==> config.mk <==
export PLATFORM = ihp-sg13g2
export DESIGN_NAME = fir_mac_sequencer
export DESIGN_NICKNAME = d
export VERILOG_FILES = /design/src/rtl/fir_mac_sequencer.sv
export SDC_FILE = /design/constraint.sdc
export NUM_CORES = 1
export LEC_CHECK = 0
export BUFFER_PORTS_ARGS = -buffer_cell sg13g2_buf_2
export CAP_MARGIN = 20
export CORE_MARGIN = 20
export CORE_UTILIZATION = 50
export CTS_CLUSTER_DIAMETER = 200
export CTS_CLUSTER_SIZE = 4
export DETAILED_ROUTE_END_ITERATION = 12
export GPL_TIMING_DRIVEN = 1
export PLACE_DENSITY = 0.74
export SETUP_SLACK_MARGIN = 0.2
export SYNTH_ARGS = -nofsm -noshare
export SYNTH_HDL_FRONTEND = slang
export SYNTH_SLANG_ARGS = --single-unit
==> constraint.sdc <==
create_clock -name clock -period 4.3 [get_ports clock]
set_clock_uncertainty 0.2 [all_clocks]
set_input_delay 0.645 -clock clock [delete_from_list [all_inputs] [get_ports clock]]
set_output_delay 0.645 -clock clock [all_outputs]
set_load 0.02 [all_outputs]
==> src/rtl/fir_mac_sequencer.sv <==
// Time-multiplexed FIR: stores one sample per handshake, then runs a single shared
// multiply-accumulate over all taps, one tap per clock, and presents a scaled, saturated result.
module fir_mac_sequencer #(
  parameter int WIDTH = 8,
  parameter int NTAPS = 16,
  parameter int FRAC  = 8
) (
  input  logic                     clock,
  input  logic                     nreset,
  input  logic [WIDTH-1:0]         xn,
  input  logic                     xn_valid,
  output logic                     xn_ready,
  input  logic                     coef_we,
  input  logic [$clog2(NTAPS)-1:0] coef_addr,
  input  logic [WIDTH-1:0]         coef_data,
  output logic [WIDTH-1:0]         yn,
  output logic                     yn_valid,
  input  logic                     yn_ready,
  output logic                     busy
);

  localparam int PW = $clog2(NTAPS);
  localparam int AW = 2 * WIDTH + PW;
  localparam logic [PW:0]   NTAPS_W = (PW + 1)'(NTAPS);
  localparam logic [PW-1:0] LAST    = PW'(NTAPS - 1);

  typedef enum logic [1:0] {IDLE, MAC, OUT} state_t;

  state_t state, state_nxt;

  logic [WIDTH-1:0]   x_buf [NTAPS];
  logic [WIDTH-1:0]   c_reg [NTAPS];
  logic [PW-1:0]      wr_ptr, k, tap_idx;
  logic [PW:0]        wrap_idx;
  logic [AW-1:0]      acc, acc_nxt;
  logic [2*WIDTH-1:0] prod;
  logic               coef_ok, last_tap;

  function automatic logic [WIDTH-1:0] scale_sat(input logic [AW-1:0] v);
    logic [AW-1:0] s;
    s = v >> FRAC;
    if (|s[AW-1:WIDTH]) return {WIDTH{1'b1}};
    return s[WIDTH-1:0];
  endfunction

  // Tap k reads the sample k positions older than the newest, wrapping around the buffer
  assign wrap_idx = {1'b0, wr_ptr} + NTAPS_W - {1'b0, k};
  assign tap_idx  = (wr_ptr >= k) ? (wr_ptr - k) : wrap_idx[PW-1:0];
  assign prod     = (2 * WIDTH)'(x_buf[tap_idx]) * (2 * WIDTH)'(c_reg[k]);
  assign acc_nxt  = acc + AW'(prod);
  assign last_tap = (k == LAST);
  assign coef_ok  = (state == IDLE) && coef_we && ({1'b0, coef_addr} < NTAPS_W);

  always_ff @(posedge clock or negedge nreset) begin
    if (!nreset) state <= IDLE;
    else         state <= state_nxt;
  end

  always_comb begin
    state_nxt = state;
    xn_ready  = 1'b0;
    yn_valid  = 1'b0;
    busy      = 1'b1;
    case (state)
      IDLE: begin
        xn_ready = 1'b1;
        busy     = 1'b0;
        if (xn_valid) state_nxt = MAC;
      end
      MAC: if (last_tap) state_nxt = OUT;
      OUT: begin
        yn_valid = 1'b1;
        if (yn_ready) state_nxt = IDLE;
      end
      default: state_nxt = IDLE;
    endcase
  end

  // Datapath: sample capture, tap sequencing, result load and pointer advance
  always_ff @(posedge clock or negedge nreset) begin
    if (!nreset) begin
      for (int i = 0; i < NTAPS; i++) begin
        x_buf[i] <= '0;
        c_reg[i] <= '0;
      end
      acc    <= '0;
      k      <= '0;
      wr_ptr <= '0;
      yn     <= '0;
    end else begin
      if (coef_ok) c_reg[coef_addr] <= coef_data;
      case (state)
        IDLE: if (xn_valid) begin
          x_buf[wr_ptr] <= xn;
          acc           <= '0;
          k             <= '0;
        end
        MAC: begin
          acc <= acc_nxt;
          k   <= last_tap ? '0 : k + PW'(1);
          if (last_tap) yn <= scale_sat(acc_nxt);
        end
        OUT: if (yn_ready) wr_ptr <= (wr_ptr == LAST) ? '0 : wr_ptr + PW'(1);
        default: ;
      endcase
    end
  end

endmodule
==> out/metrics.cfg, run 1 <==
[grt]
use_metal2_pct = 24.35
grt_max_degree = 17
top_usage_layer = Metal2
grt_usage_pct = 9.925
grt_pass1_wl_microns = 111100
grtUsagemetal3_pct = 15.59
grt_overflow = 0
grt_pass1_vias = 15800
metal4_usage_pct = 0.5652
antenna_found_initial = 0

[sta]
maxSlewHeadroom_pct = 49.78
hold_violations = 0
tightestPinTransition_ns = 1.259
finalSetupViolCount = 0
period_share_pct = 97.47
whs_ns = 0.09066
fin_setup_tns_ns = 0
rsz0062_at_grt = yes
fin_crit_ns = 4.191
clock.fmax_ghz = 0.2386
fin_ws_ns = 0.1088
drv_fanout = 1
finalMaxSlewViolations = 0

[floorplanning]
die_w_microns = 306.0
start_util_pct = 51.10
dieArea_sq_um = 93640
core_area_sq_um = 69230
tap_cells = 0
pin_count = 36
die_h_microns = 306.0
rows = 69

[finish]
final_common_cell = dfrbpq_1
fillers = 3371
drive_above_1_share_pct = 13.33
finalNonFillerCells = 2228
final_cell_mix = dfrbpq_1 (292), mux2_1 (291), buf_1 (271), nand2_1 (123), o21ai_1 (111)
antenna_cells = 0
fin_area_sq_um = 40310
area_growth_pct = 13.94
nets = 2248
fin_util_pct = 58.23

[setup_path]
cpPeakStageDelay_ns = 0.31
crit_type = reg -> reg
critical_path_buf_inv_count = 5
start_kind = flip-flop
cp.required_ns = 4.38
cp_slowest_cell = mux2_2
worst_path_dominant_cell_family = compound AO/OA/AOI/OAI gates
critPathCaptureType = flip-flop
crit_fanout = 8
crit_arrival_ns = 4.27

[synth]
yosys_warnings = 1
synthCells = 2005
ys_seq_area_share_pct = 40.71
syn_nets = 2030
avgSynthCellArea_sq_um = 17.65
syn_area_sq_um = 35380
synth_seq_cells = 294
synthDistinctLibCells = 39

[clock_network]
cts_num_sinks = 294
h-tree-depth = 4
cts_root_buf = buf_8
cts_tree = built
cts_made_buffers = 91
clk_pin_slew_ns = 0.02
cts.path.max_buffers = 3
hold_buffers = 0
clock_latency_ns = 0.41

[route]
first_iter_violations = 1120
wirelength_microns = 73660
routed_via_density = 7.322
wl_per_cell_microns = 33.06
vias = 16310
drcViolationCount = 0
wl_metal4_microns = 4900
drtAntennaViolNets = 0
drtPass1Iterations = 5
wl_metal3_microns = 31890
routedLengthmetal2_microns = 36580

[power_and_ir_drop]
p_total_mw = 14.72
p_leak_nw = 2135
ir_worst_vdd_v = 0.006881
powerDensity_nw_per_um2 = 365.1

[status]
outcome = complete, but fails checks
violations = fanout limit

[worst_hold_path]
hold_class = reg -> reg

[placed_design]
port_buffers = 35
placed_area_sq_um = 34600
dp_worst_setup_slack_ns = -0.09511
routabilityCongestion = 0.5552
dp.cells = 2011
dp_hpwl_microns = 51670

[job]
drv_cap = 0

-- worst paths after layout --
check                      slack [ns]                start                     end  cells past startpoint
setup / recovery                 0.11     k[0]$_DFFE_PN0P_       yn[4]$_DFFE_PN0P_                     25
hold / removal                   0.09  acc[13]$_DFFE_PN0P_     acc[13]$_DFFE_PN0P_                      2
setup reg to reg                 0.11     k[0]$_DFFE_PN0P_       yn[4]$_DFFE_PN0P_                     25
hold reg to reg                  0.09  acc[13]$_DFFE_PN0P_     acc[13]$_DFFE_PN0P_                      2
max in group asynchronous        2.38               nreset  x_buf[127]$_DFFE_PN0P_                      6
min in group asynchronous        0.47               nreset   c_reg[19]$_DFFE_PN0P_                      2
-- timing repair --
action / 4_1_cts / 5_1_grt
setup buffers: 45 / 74
cloned: 0 / 0
gates resized for setup: 36 / 54
setup endpoints to repair: 18 / 19
pin swaps: 31 / 62
-- worst reg2reg max path, stage by stage (launching register included) --
cell and delay, ns:
dfrbpq_2 0.21, buf_2 0.14, xor2_1 0.23, buf_2 0.15, nor2_1 0.07, a22oi_1 0.09
mux2_1 0.15, nand4_1 0.16, buf_2 0.13, nand3_1 0.05, buf_4 0.11, xnor2_1 0.14
xor2_1 0.18, xor2_1 0.21, a221oi_1 0.16, nor4_2 0.18, xor2_1 0.21, buf_2 0.13
o21ai_1 0.08, a221oi_1 0.17, o21ai_1 0.12, nor3_1 0.11, a21oi_1 0.09, a221oi_1 0.20
mux2_2 0.31, a21oi_2 0.09
-- layer usage --
| metal | vias up | part of all wire [%] |
|---|---|---|
| Metal5 | - | 0.40 |
| Metal4 | 36 | 6.7 |
| Metal3 | 809 | 43 |
| Metal2 | 7708 | 50 |
| Metal1 | 7761 | - |
-- power by group --
part	switching (mW)	internal [mW]
Sequential	0.249	4.45
Clock	1.18	3.24
Combinational	2.98	2.61
-- logic make-up after synthesis --
| logic type | share of synthesized area (%) |
|---|---|
| flops | 40.71 |
| xor+xnor | 4.595 |
| simple gates | 15.69 |
| mux | 19.57 |
| compound gates | 10.50 |
| buf+inv | 8.934 |
-- cells in the mapped netlist (all sizes together) --
cell type	instances	area, sq um
a21o	37	469.9
a21oi	100	994.3
a221oi	37	537.1
a22oi	65	705.2
and2	31	281.2
and3	8	101.6
and4	6	87.09
buf	261	2876
dfrbpq	294	14400
inv	52	284.9
mux2	303	5512
mux4	37	1410
nand2	129	958.0
nand2b	34	308.4
nand3	76	689.5
nand3b	58	736.6
nand4	16	174.2
nor2	108	802.0
nor2b	20	188.7
nor3	43	455.4
nor4	23	261.3
o21ai	111	1007
or2	15	136.1
or3	27	342.9
or4	2	29.03
xnor2	84	1219
xor2	28	406.4
-- cell type report --
| type | instances | area, sq um | area share [%] |
|---|---|---|---|
| inverter | 52 | 284.9 | 0.7066 |
| timing repair buffer | 386 | 3242 | 8.043 |
| multi-input combinational | 1398 | 17990 | 44.64 |
| sequential | 294 | 14410 | 35.74 |
| clock inverter | 1 | 7.258 | 0.01800 |
| clock buffer | 97 | 4378 | 10.86 |
(Power assumes the default switching activity.)
==> run 2: changes to the inputs <==
--- a/config.mk
+++ b/config.mk
@@ -13,7 +13,7 @@
 export CTS_CLUSTER_SIZE = 4
 export DETAILED_ROUTE_END_ITERATION = 12
 export GPL_TIMING_DRIVEN = 1
-export PLACE_DENSITY = 0.74
+export PLACE_DENSITY = 0.71
 export SETUP_SLACK_MARGIN = 0.2
 export SYNTH_ARGS = -nofsm -noshare
 export SYNTH_HDL_FRONTEND = slang
==> constraint.sdc (replaced) <==
create_clock -name clock -period 4.4 [get_ports clock]
set_clock_uncertainty 0.2 [all_clocks]
set_input_delay 0.66 -clock clock [delete_from_list [all_inputs] [get_ports clock]]
set_output_delay 0.66 -clock clock [all_outputs]
set_load 0.02 [all_outputs]
==> out/metrics.cfg, run 2 (same netlist as run 1, synthesis figures left out) <==
[sta]
hold_violations = 0  ; unchanged
rsz0062_at_grt = yes
finalSetupViolCount = 0  ; unchanged
tightestPinTransition_ns = 1.169  ; -0.09022 ns
whs_ns = 0.08721  ; -0.003443 ns
clock.fmax_ghz = 0.2453  ; +2.8%
period_share_pct = 92.65  ; -4.8 points
fin_crit_ns = 4.077  ; -0.1147 ns
drv_fanout = 1  ; unchanged
finalMaxSlewViolations = 0  ; unchanged
fin_setup_tns_ns = 0  ; unchanged
maxSlewHeadroom_pct = 53.37  ; +3.6 points

[route]
vias = 16040  ; -1.7%
wl_per_cell_microns = 31.91  ; -3.5%
wl_metal4_microns = 3729  ; -24%
first_iter_violations = 1022  ; -8.8%
wirelength_microns = 71990  ; -2.3%
drcViolationCount = 0  ; unchanged
routedLengthmetal2_microns = 36610  ; about the same
drtAntennaViolNets = 0  ; unchanged
routed_via_density = 7.109  ; -2.9%
drtPass1Iterations = 7  ; +2
wl_metal3_microns = 31490  ; -1.2%

[clock_network]
cts_made_buffers = 91  ; unchanged
h-tree-depth = 4  ; unchanged
cts.path.max_buffers = 3  ; unchanged
clk_pin_slew_ns = 0.02  ; about the same
clock_latency_ns = 0.40  ; about the same
hold_buffers = 0  ; unchanged
cts_num_sinks = 294  ; unchanged
cts_root_buf = buf_8
cts_tree = built

[status]
violations = fanout limit
outcome = complete, but fails checks

[placed_design]
port_buffers = 35  ; unchanged
dp_hpwl_microns = 51490  ; -0.35%
routabilityCongestion = 0.5404  ; -2.7%
dp.cells = 1998  ; -0.65%

[floorplanning]
pin_count = 36  ; unchanged
die_w_microns = 306.0  ; unchanged
start_util_pct = 51.10  ; unchanged
die_h_microns = 306.0  ; unchanged
tap_cells = 0  ; unchanged
core_area_sq_um = 69230  ; unchanged
dieArea_sq_um = 93640  ; unchanged
rows = 69  ; unchanged

[finish]
antenna_cells = 0  ; unchanged
nets = 2276  ; +1.2%
multi_input_area_sq_um = 18080  ; +0.50%
seq_area_sq_um = 14420  ; about the same
final_cell_mix = mux2_1 (290), dfrbpq_1 (287), buf_1 (283), nand2_1 (118), o21ai_1 (111)
fillers = 3354  ; -0.50%
fin_util_pct = 59.13  ; +0.90 points
area_growth_pct = 15.70
final_common_cell = mux2_1
finalNonFillerCells = 2256  ; +1.3%
drive_above_1_share_pct = 15.38  ; +2.1 points

[grt]
grt_overflow = 0  ; unchanged
antenna_found_initial = 0  ; unchanged
grt_pass1_vias = 15720  ; -0.48%
grt_max_degree = 17  ; unchanged
grt_pass1_wl_microns = 109700  ; -1.3%
grt_usage_pct = 9.738  ; -0.19 points

[setup_path]
crit_fanout = 8  ; unchanged
crit_arrival_ns = 4.16  ; -0.11 ns
rr_startpoint = k[1]$_DFFE_PN0P_
cp.required_ns = 4.48  ; +0.10 ns
critPathCaptureType = flip-flop
crit_type = reg -> reg
start_kind = flip-flop
worstReg2RegEnd = yn[4]$_DFFE_PN0P_
ff2ff_setup_slack_ns = 0.32  ; +0.21 ns
rr_worst_depth = 24  ; -4.0%

[worst_hold_path]
hold_depth = 2  ; unchanged
hold_class = reg -> reg
min_to = acc[13]$_DFFE_PN0P_
worstHoldStart = acc[13]$_DFFE_PN0P_

[power_and_ir_drop]
seqPwrFrac_pct = 31.4  ; -0.5 points
ir_worst_vdd_v = 0.01073  ; +56%
p_int_mw = 10.28  ; -0.22%
powerDensity_nw_per_um2 = 357.0  ; -2.2%
p_comb_share_pct = 39.0  ; +1.0 points
switching_share_pct = 29.63  ; -0.36 points
p_leak_nw = 2108  ; -1.3%
p_total_mw = 14.61  ; -0.73%
clkPwrFrac_pct = 29.6  ; -0.5 points
p_sw_mw = 4.330  ; -1.9%

[job]
drv_cap = 0  ; unchanged

[run 2: power groups by stage]
stage / sequential (mW) / clock, mW / combinational (mW)
final: 4.59 / 4.32 / 5.70
after global routing: 4.62 / 4.45 / 6.12
after CTS: 4.58 / 4.33 / 4.96
after detailed placement: 4.60 / 0 / 4.72
after global placement: 4.58 / 0 / 4.63
after floorplan: 4.51 / 0 / 4.27
[run 2: how the worst max path moves through the flow]
| stage | from | end | slack (ns) | depth (start not counted) |
|---|---|---|---|---|
| 2_1_floorplan | k[0]$_DFFE_PN0P_ | yn[0]$_DFFE_PN0P_ | 0.40 | 29 |
| 3_3_place_gp | k[1]$_DFFE_PN0P_ | acc[18]$_DFFE_PN0P_ | 0.07 | 23 |
| 3_5_place_dp | k[0]$_DFFE_PN0P_ | acc[17]$_DFFE_PN0P_ | -0.05 | 26 |
| 4_1_cts | wr_ptr[0]$_DFFE_PN0P_ | yn[0]$_DFFE_PN0P_ | 0.20 | 28 |
| 5_1_grt | k[1]$_DFFE_PN0P_ | acc[17]$_DFFE_PN0P_ | 0.09 | 26 |
| 6_report | k[1]$_DFFE_PN0P_ | yn[4]$_DFFE_PN0P_ | 0.32 | 24 |
[run 2: timing repair]
action,4_1_cts,5_1_grt
gates resized for setup,25,147
setup buffers,48,112
endpoints found under the setup margin,17,19
gates cloned,0,0
pin swaps,29,117
[run 2: cell type report]
type | instances | area share, %
repair buffers | 414 | 9.188
clock inverters | 1 | 0.01773
clock buffers | 97 | 10.70
multi-input cells | 1398 | 44.18
inverters | 52 | 0.7048
flip-flops and latches | 294 | 35.22
[run 2: through the flow]
step	instance area, sq um	setup WS [ns]
finish	40930	0.3235
global route	40930	0.08705
CTS	39410	0.2004
detailed placement	34520	-0.04966
global placement	34520	0.07179
floorplan	35380	0.4024
[run 2: critical path, stage by stage (launching register included)]
cell,delay (ns)
dfrbpq_2,0.22
nand2b_1,0.10
a21o_2,0.16
xnor2_1,0.12
buf_4,0.12
buf_2,0.14
nor3_2,0.26
o21ai_1,0.19
a221oi_1,0.22
or3_1,0.14
and2_1,0.10
xor2_1,0.11
xnor2_1,0.18
buf_2,0.13
buf_1,0.07
xnor2_1,0.18
xor2_1,0.17
xnor2_1,0.12
a21oi_2,0.10
o21ai_1,0.11
a22oi_1,0.15
nand2_1,0.07
a221oi_1,0.20
mux2_2,0.31
a21oi_2,0.08
[run 2: layer usage]
metal / vias up / part of all wire [%] / track usage [%]
Metal3: 643 / 44 / 15.60
Metal5: - / 0.23 / 0.05114
Metal4: 33 / 5.2 / 0.2370
Metal2: 7546 / 51 / 23.92
Metal1: 7817 / - / -
==> run 3: changes to the inputs <==
--- a/config.mk
+++ b/config.mk
@@ -9,12 +9,14 @@
 export CAP_MARGIN = 20
 export CORE_MARGIN = 20
 export CORE_UTILIZATION = 50
+export CTS_BUF_LIST = sg13g2_buf_4
 export CTS_CLUSTER_DIAMETER = 200
 export CTS_CLUSTER_SIZE = 4
 export DETAILED_ROUTE_END_ITERATION = 12
 export GPL_TIMING_DRIVEN = 1
 export PLACE_DENSITY = 0.71
 export SETUP_SLACK_MARGIN = 0.2
+export SKIP_LAST_GASP = 1
 export SYNTH_ARGS = -nofsm -noshare
 export SYNTH_HDL_FRONTEND = slang
 export SYNTH_SLANG_ARGS = --single-unit
==> out/metrics.cfg, run 3 (same netlist as run 1, synthesis figures left out) <==
[sta]
drv_fanout = 1  ; unchanged
finalSetupViolCount = 0  ; unchanged
fin_crit_ns = 4.125  ; +0.04852 ns
maxSlewHeadroom_pct = 56.00  ; +2.6 points
whs_ns = 0.09758  ; +0.01036 ns
clock.fmax_ghz = 0.2424  ; -1.2%
fin_setup_tns_ns = 0  ; unchanged
tightestPinTransition_ns = 1.103  ; -0.06597 ns
hold_violations = 0  ; unchanged
rsz0062_at_grt = yes
period_share_pct = 93.75  ; +1.1 points
fin_ws_ns = 0.2749  ; -0.04852 ns
finalMaxSlewViolations = 0  ; unchanged

[setup_path]
rr_startpoint = k[0]$_DFFE_PN0P_
worstSetupEndpoint = yn[5]$_DFFE_PN0P_
worst_path_dominant_cell_family = compound AO/OA/AOI/OAI gates
crit_type = reg -> reg
cp.required_ns = 4.51  ; +0.03 ns
crit_top_cell = buf_1
cp.depth = 27  ; +13%
cpPeakStageDelay_ns = 0.31  ; about the same
critPathCaptureType = flip-flop
crit_fanout = 8  ; unchanged
ff2ff_setup_slack_ns = 0.27  ; -0.05 ns
cp_slowest_cell = mux2_2
critical_path_buf_inv_count = 7  ; +3
start_kind = flip-flop
rr_worst_depth = 27  ; +13%
cp-startpoint = k[0]$_DFFE_PN0P_
crit_arrival_ns = 4.24  ; +0.08 ns
worstReg2RegEnd = yn[5]$_DFFE_PN0P_

[status]
violations = fanout limit
outcome = complete, but fails checks

[finish]
area_growth_pct = 6.190
final_cell_mix = mux2_1 (291), dfrbpq_1 (288), buf_1 (274), nand2_1 (122), buf_4 (116)
drive_above_1_share_pct = 14.08  ; -1.3 points
nets = 2258  ; -0.79%
antenna_cells = 0  ; unchanged
fin_area_sq_um = 37570  ; -8.2%
finalNonFillerCells = 2238  ; -0.80%
final_common_cell = mux2_1
fin_util_pct = 54.27  ; -4.9 points

[power_and_ir_drop]
p_leak_nw = 2190  ; +3.9%
p_total_mw = 11.58  ; -21%
powerDensity_nw_per_um2 = 308.3  ; -14%
ir_worst_vdd_v = 0.006679  ; -38%

[grt]
grt_pass1_wl_microns = 106700  ; -2.7%
grt_pass1_vias = 15540  ; -1.1%
grt_max_degree = 17  ; unchanged
grt_overflow = 0  ; unchanged
antenna_found_initial = 0  ; unchanged
grt_usage_pct = 9.419  ; -0.32 points

[placed_design]
port_buffers = 35  ; unchanged
dp_hpwl_microns = 51490  ; unchanged
placed_area_sq_um = 34520  ; unchanged
routabilityCongestion = 0.5404  ; unchanged
dp.cells = 1998  ; unchanged
dp_worst_setup_slack_ns = -0.04966  ; unchanged

[job]
drv_cap = 0  ; unchanged

[clock_network]
clock_latency_ns = 0.45  ; +0.05 ns
h-tree-depth = 4  ; unchanged
hold_buffers = 0  ; unchanged
cts_made_buffers = 91  ; unchanged
cts_tree = built
cts_num_sinks = 294  ; unchanged
cts.path.max_buffers = 3  ; unchanged
cts_root_buf = buf_4
clk_pin_slew_ns = 0.05  ; +0.03 ns

[route]
drtPass1Iterations = 5  ; -2
routed_via_density = 7.111  ; about the same
wirelength_microns = 70060  ; -2.7%
first_iter_violations = 895  ; -12%
drcViolationCount = 0  ; unchanged
vias = 15910  ; -0.78%
wl_per_cell_microns = 31.31  ; -1.9%
drtAntennaViolNets = 0  ; unchanged

[floorplanning]
dieArea_sq_um = 93640  ; unchanged
start_util_pct = 51.10  ; unchanged
die_h_microns = 306.0  ; unchanged
rows = 69  ; unchanged
tap_cells = 0  ; unchanged
core_area_sq_um = 69230  ; unchanged
die_w_microns = 306.0  ; unchanged
pin_count = 36  ; unchanged

[worst_hold_path]
hold_class = reg -> reg

[run 3: power by group]
| part | internal (mW) | switching, mW |
|---|---|---|
| Clock | 0.803 | 0.723 |
| Combinational | 2.61 | 2.88 |
| Sequential | 4.34 | 0.223 |
| Total | 7.75 | 3.83 |
[run 3: worst min-delay path, cell delays in order, from the launching register on]
cell	delay, ns
dfrbpq_1	0.19
nand2_1	0.04
o21ai_1	0.04
[run 3: layout make-up]
class,count,area [sq um]
Clock buffer,97,1408
Clock inverter,1,7.258
Fill cell,3720,31660
Inverter,52,284.9
Multi-Input combinational cell,1398,18000
Sequential cell,294,14410
Timing Repair Buffer,396,3460
[run 3: routing by layer]
metal / routed length [microns] / part of all wire [%] / vias up / GRT usage, %
Metal5: 483 / 0.69 / - / 0.01461
Metal4: 3464 / 4.9 / 49 / 0.1732
Metal2: 35300 / 50 / 7513 / 22.83
Metal1: - / - / 7757 / -
Metal3: 30820 / 44 / 595 / 15.41
[run 3: worst min path at each step]
stage	startpoint	endpoint	slack, ns	cells after the start
finish	acc[13]$_DFFE_PN0P_	acc[13]$_DFFE_PN0P_	0.1	2
global route	acc[13]$_DFFE_PN0P_	acc[13]$_DFFE_PN0P_	0.12	2
CTS	acc[13]$_DFFE_PN0P_	acc[13]$_DFFE_PN0P_	0.1	2
detailed placement	acc[13]$_DFFE_PN0P_	acc[13]$_DFFE_PN0P_	0.08	2
global placement	acc[13]$_DFFE_PN0P_	acc[13]$_DFFE_PN0P_	0.08	2
floorplan	acc[13]$_DFFE_PN0P_	acc[13]$_DFFE_PN0P_	0.06	2
[run 3: repair_timing]
action                                  CTS  global route
gates cloned                              0             0
resized for setup                        25            93
endpoints found under the setup margin   18            19
setup buffers                            35           107
pin swaps                                26            90
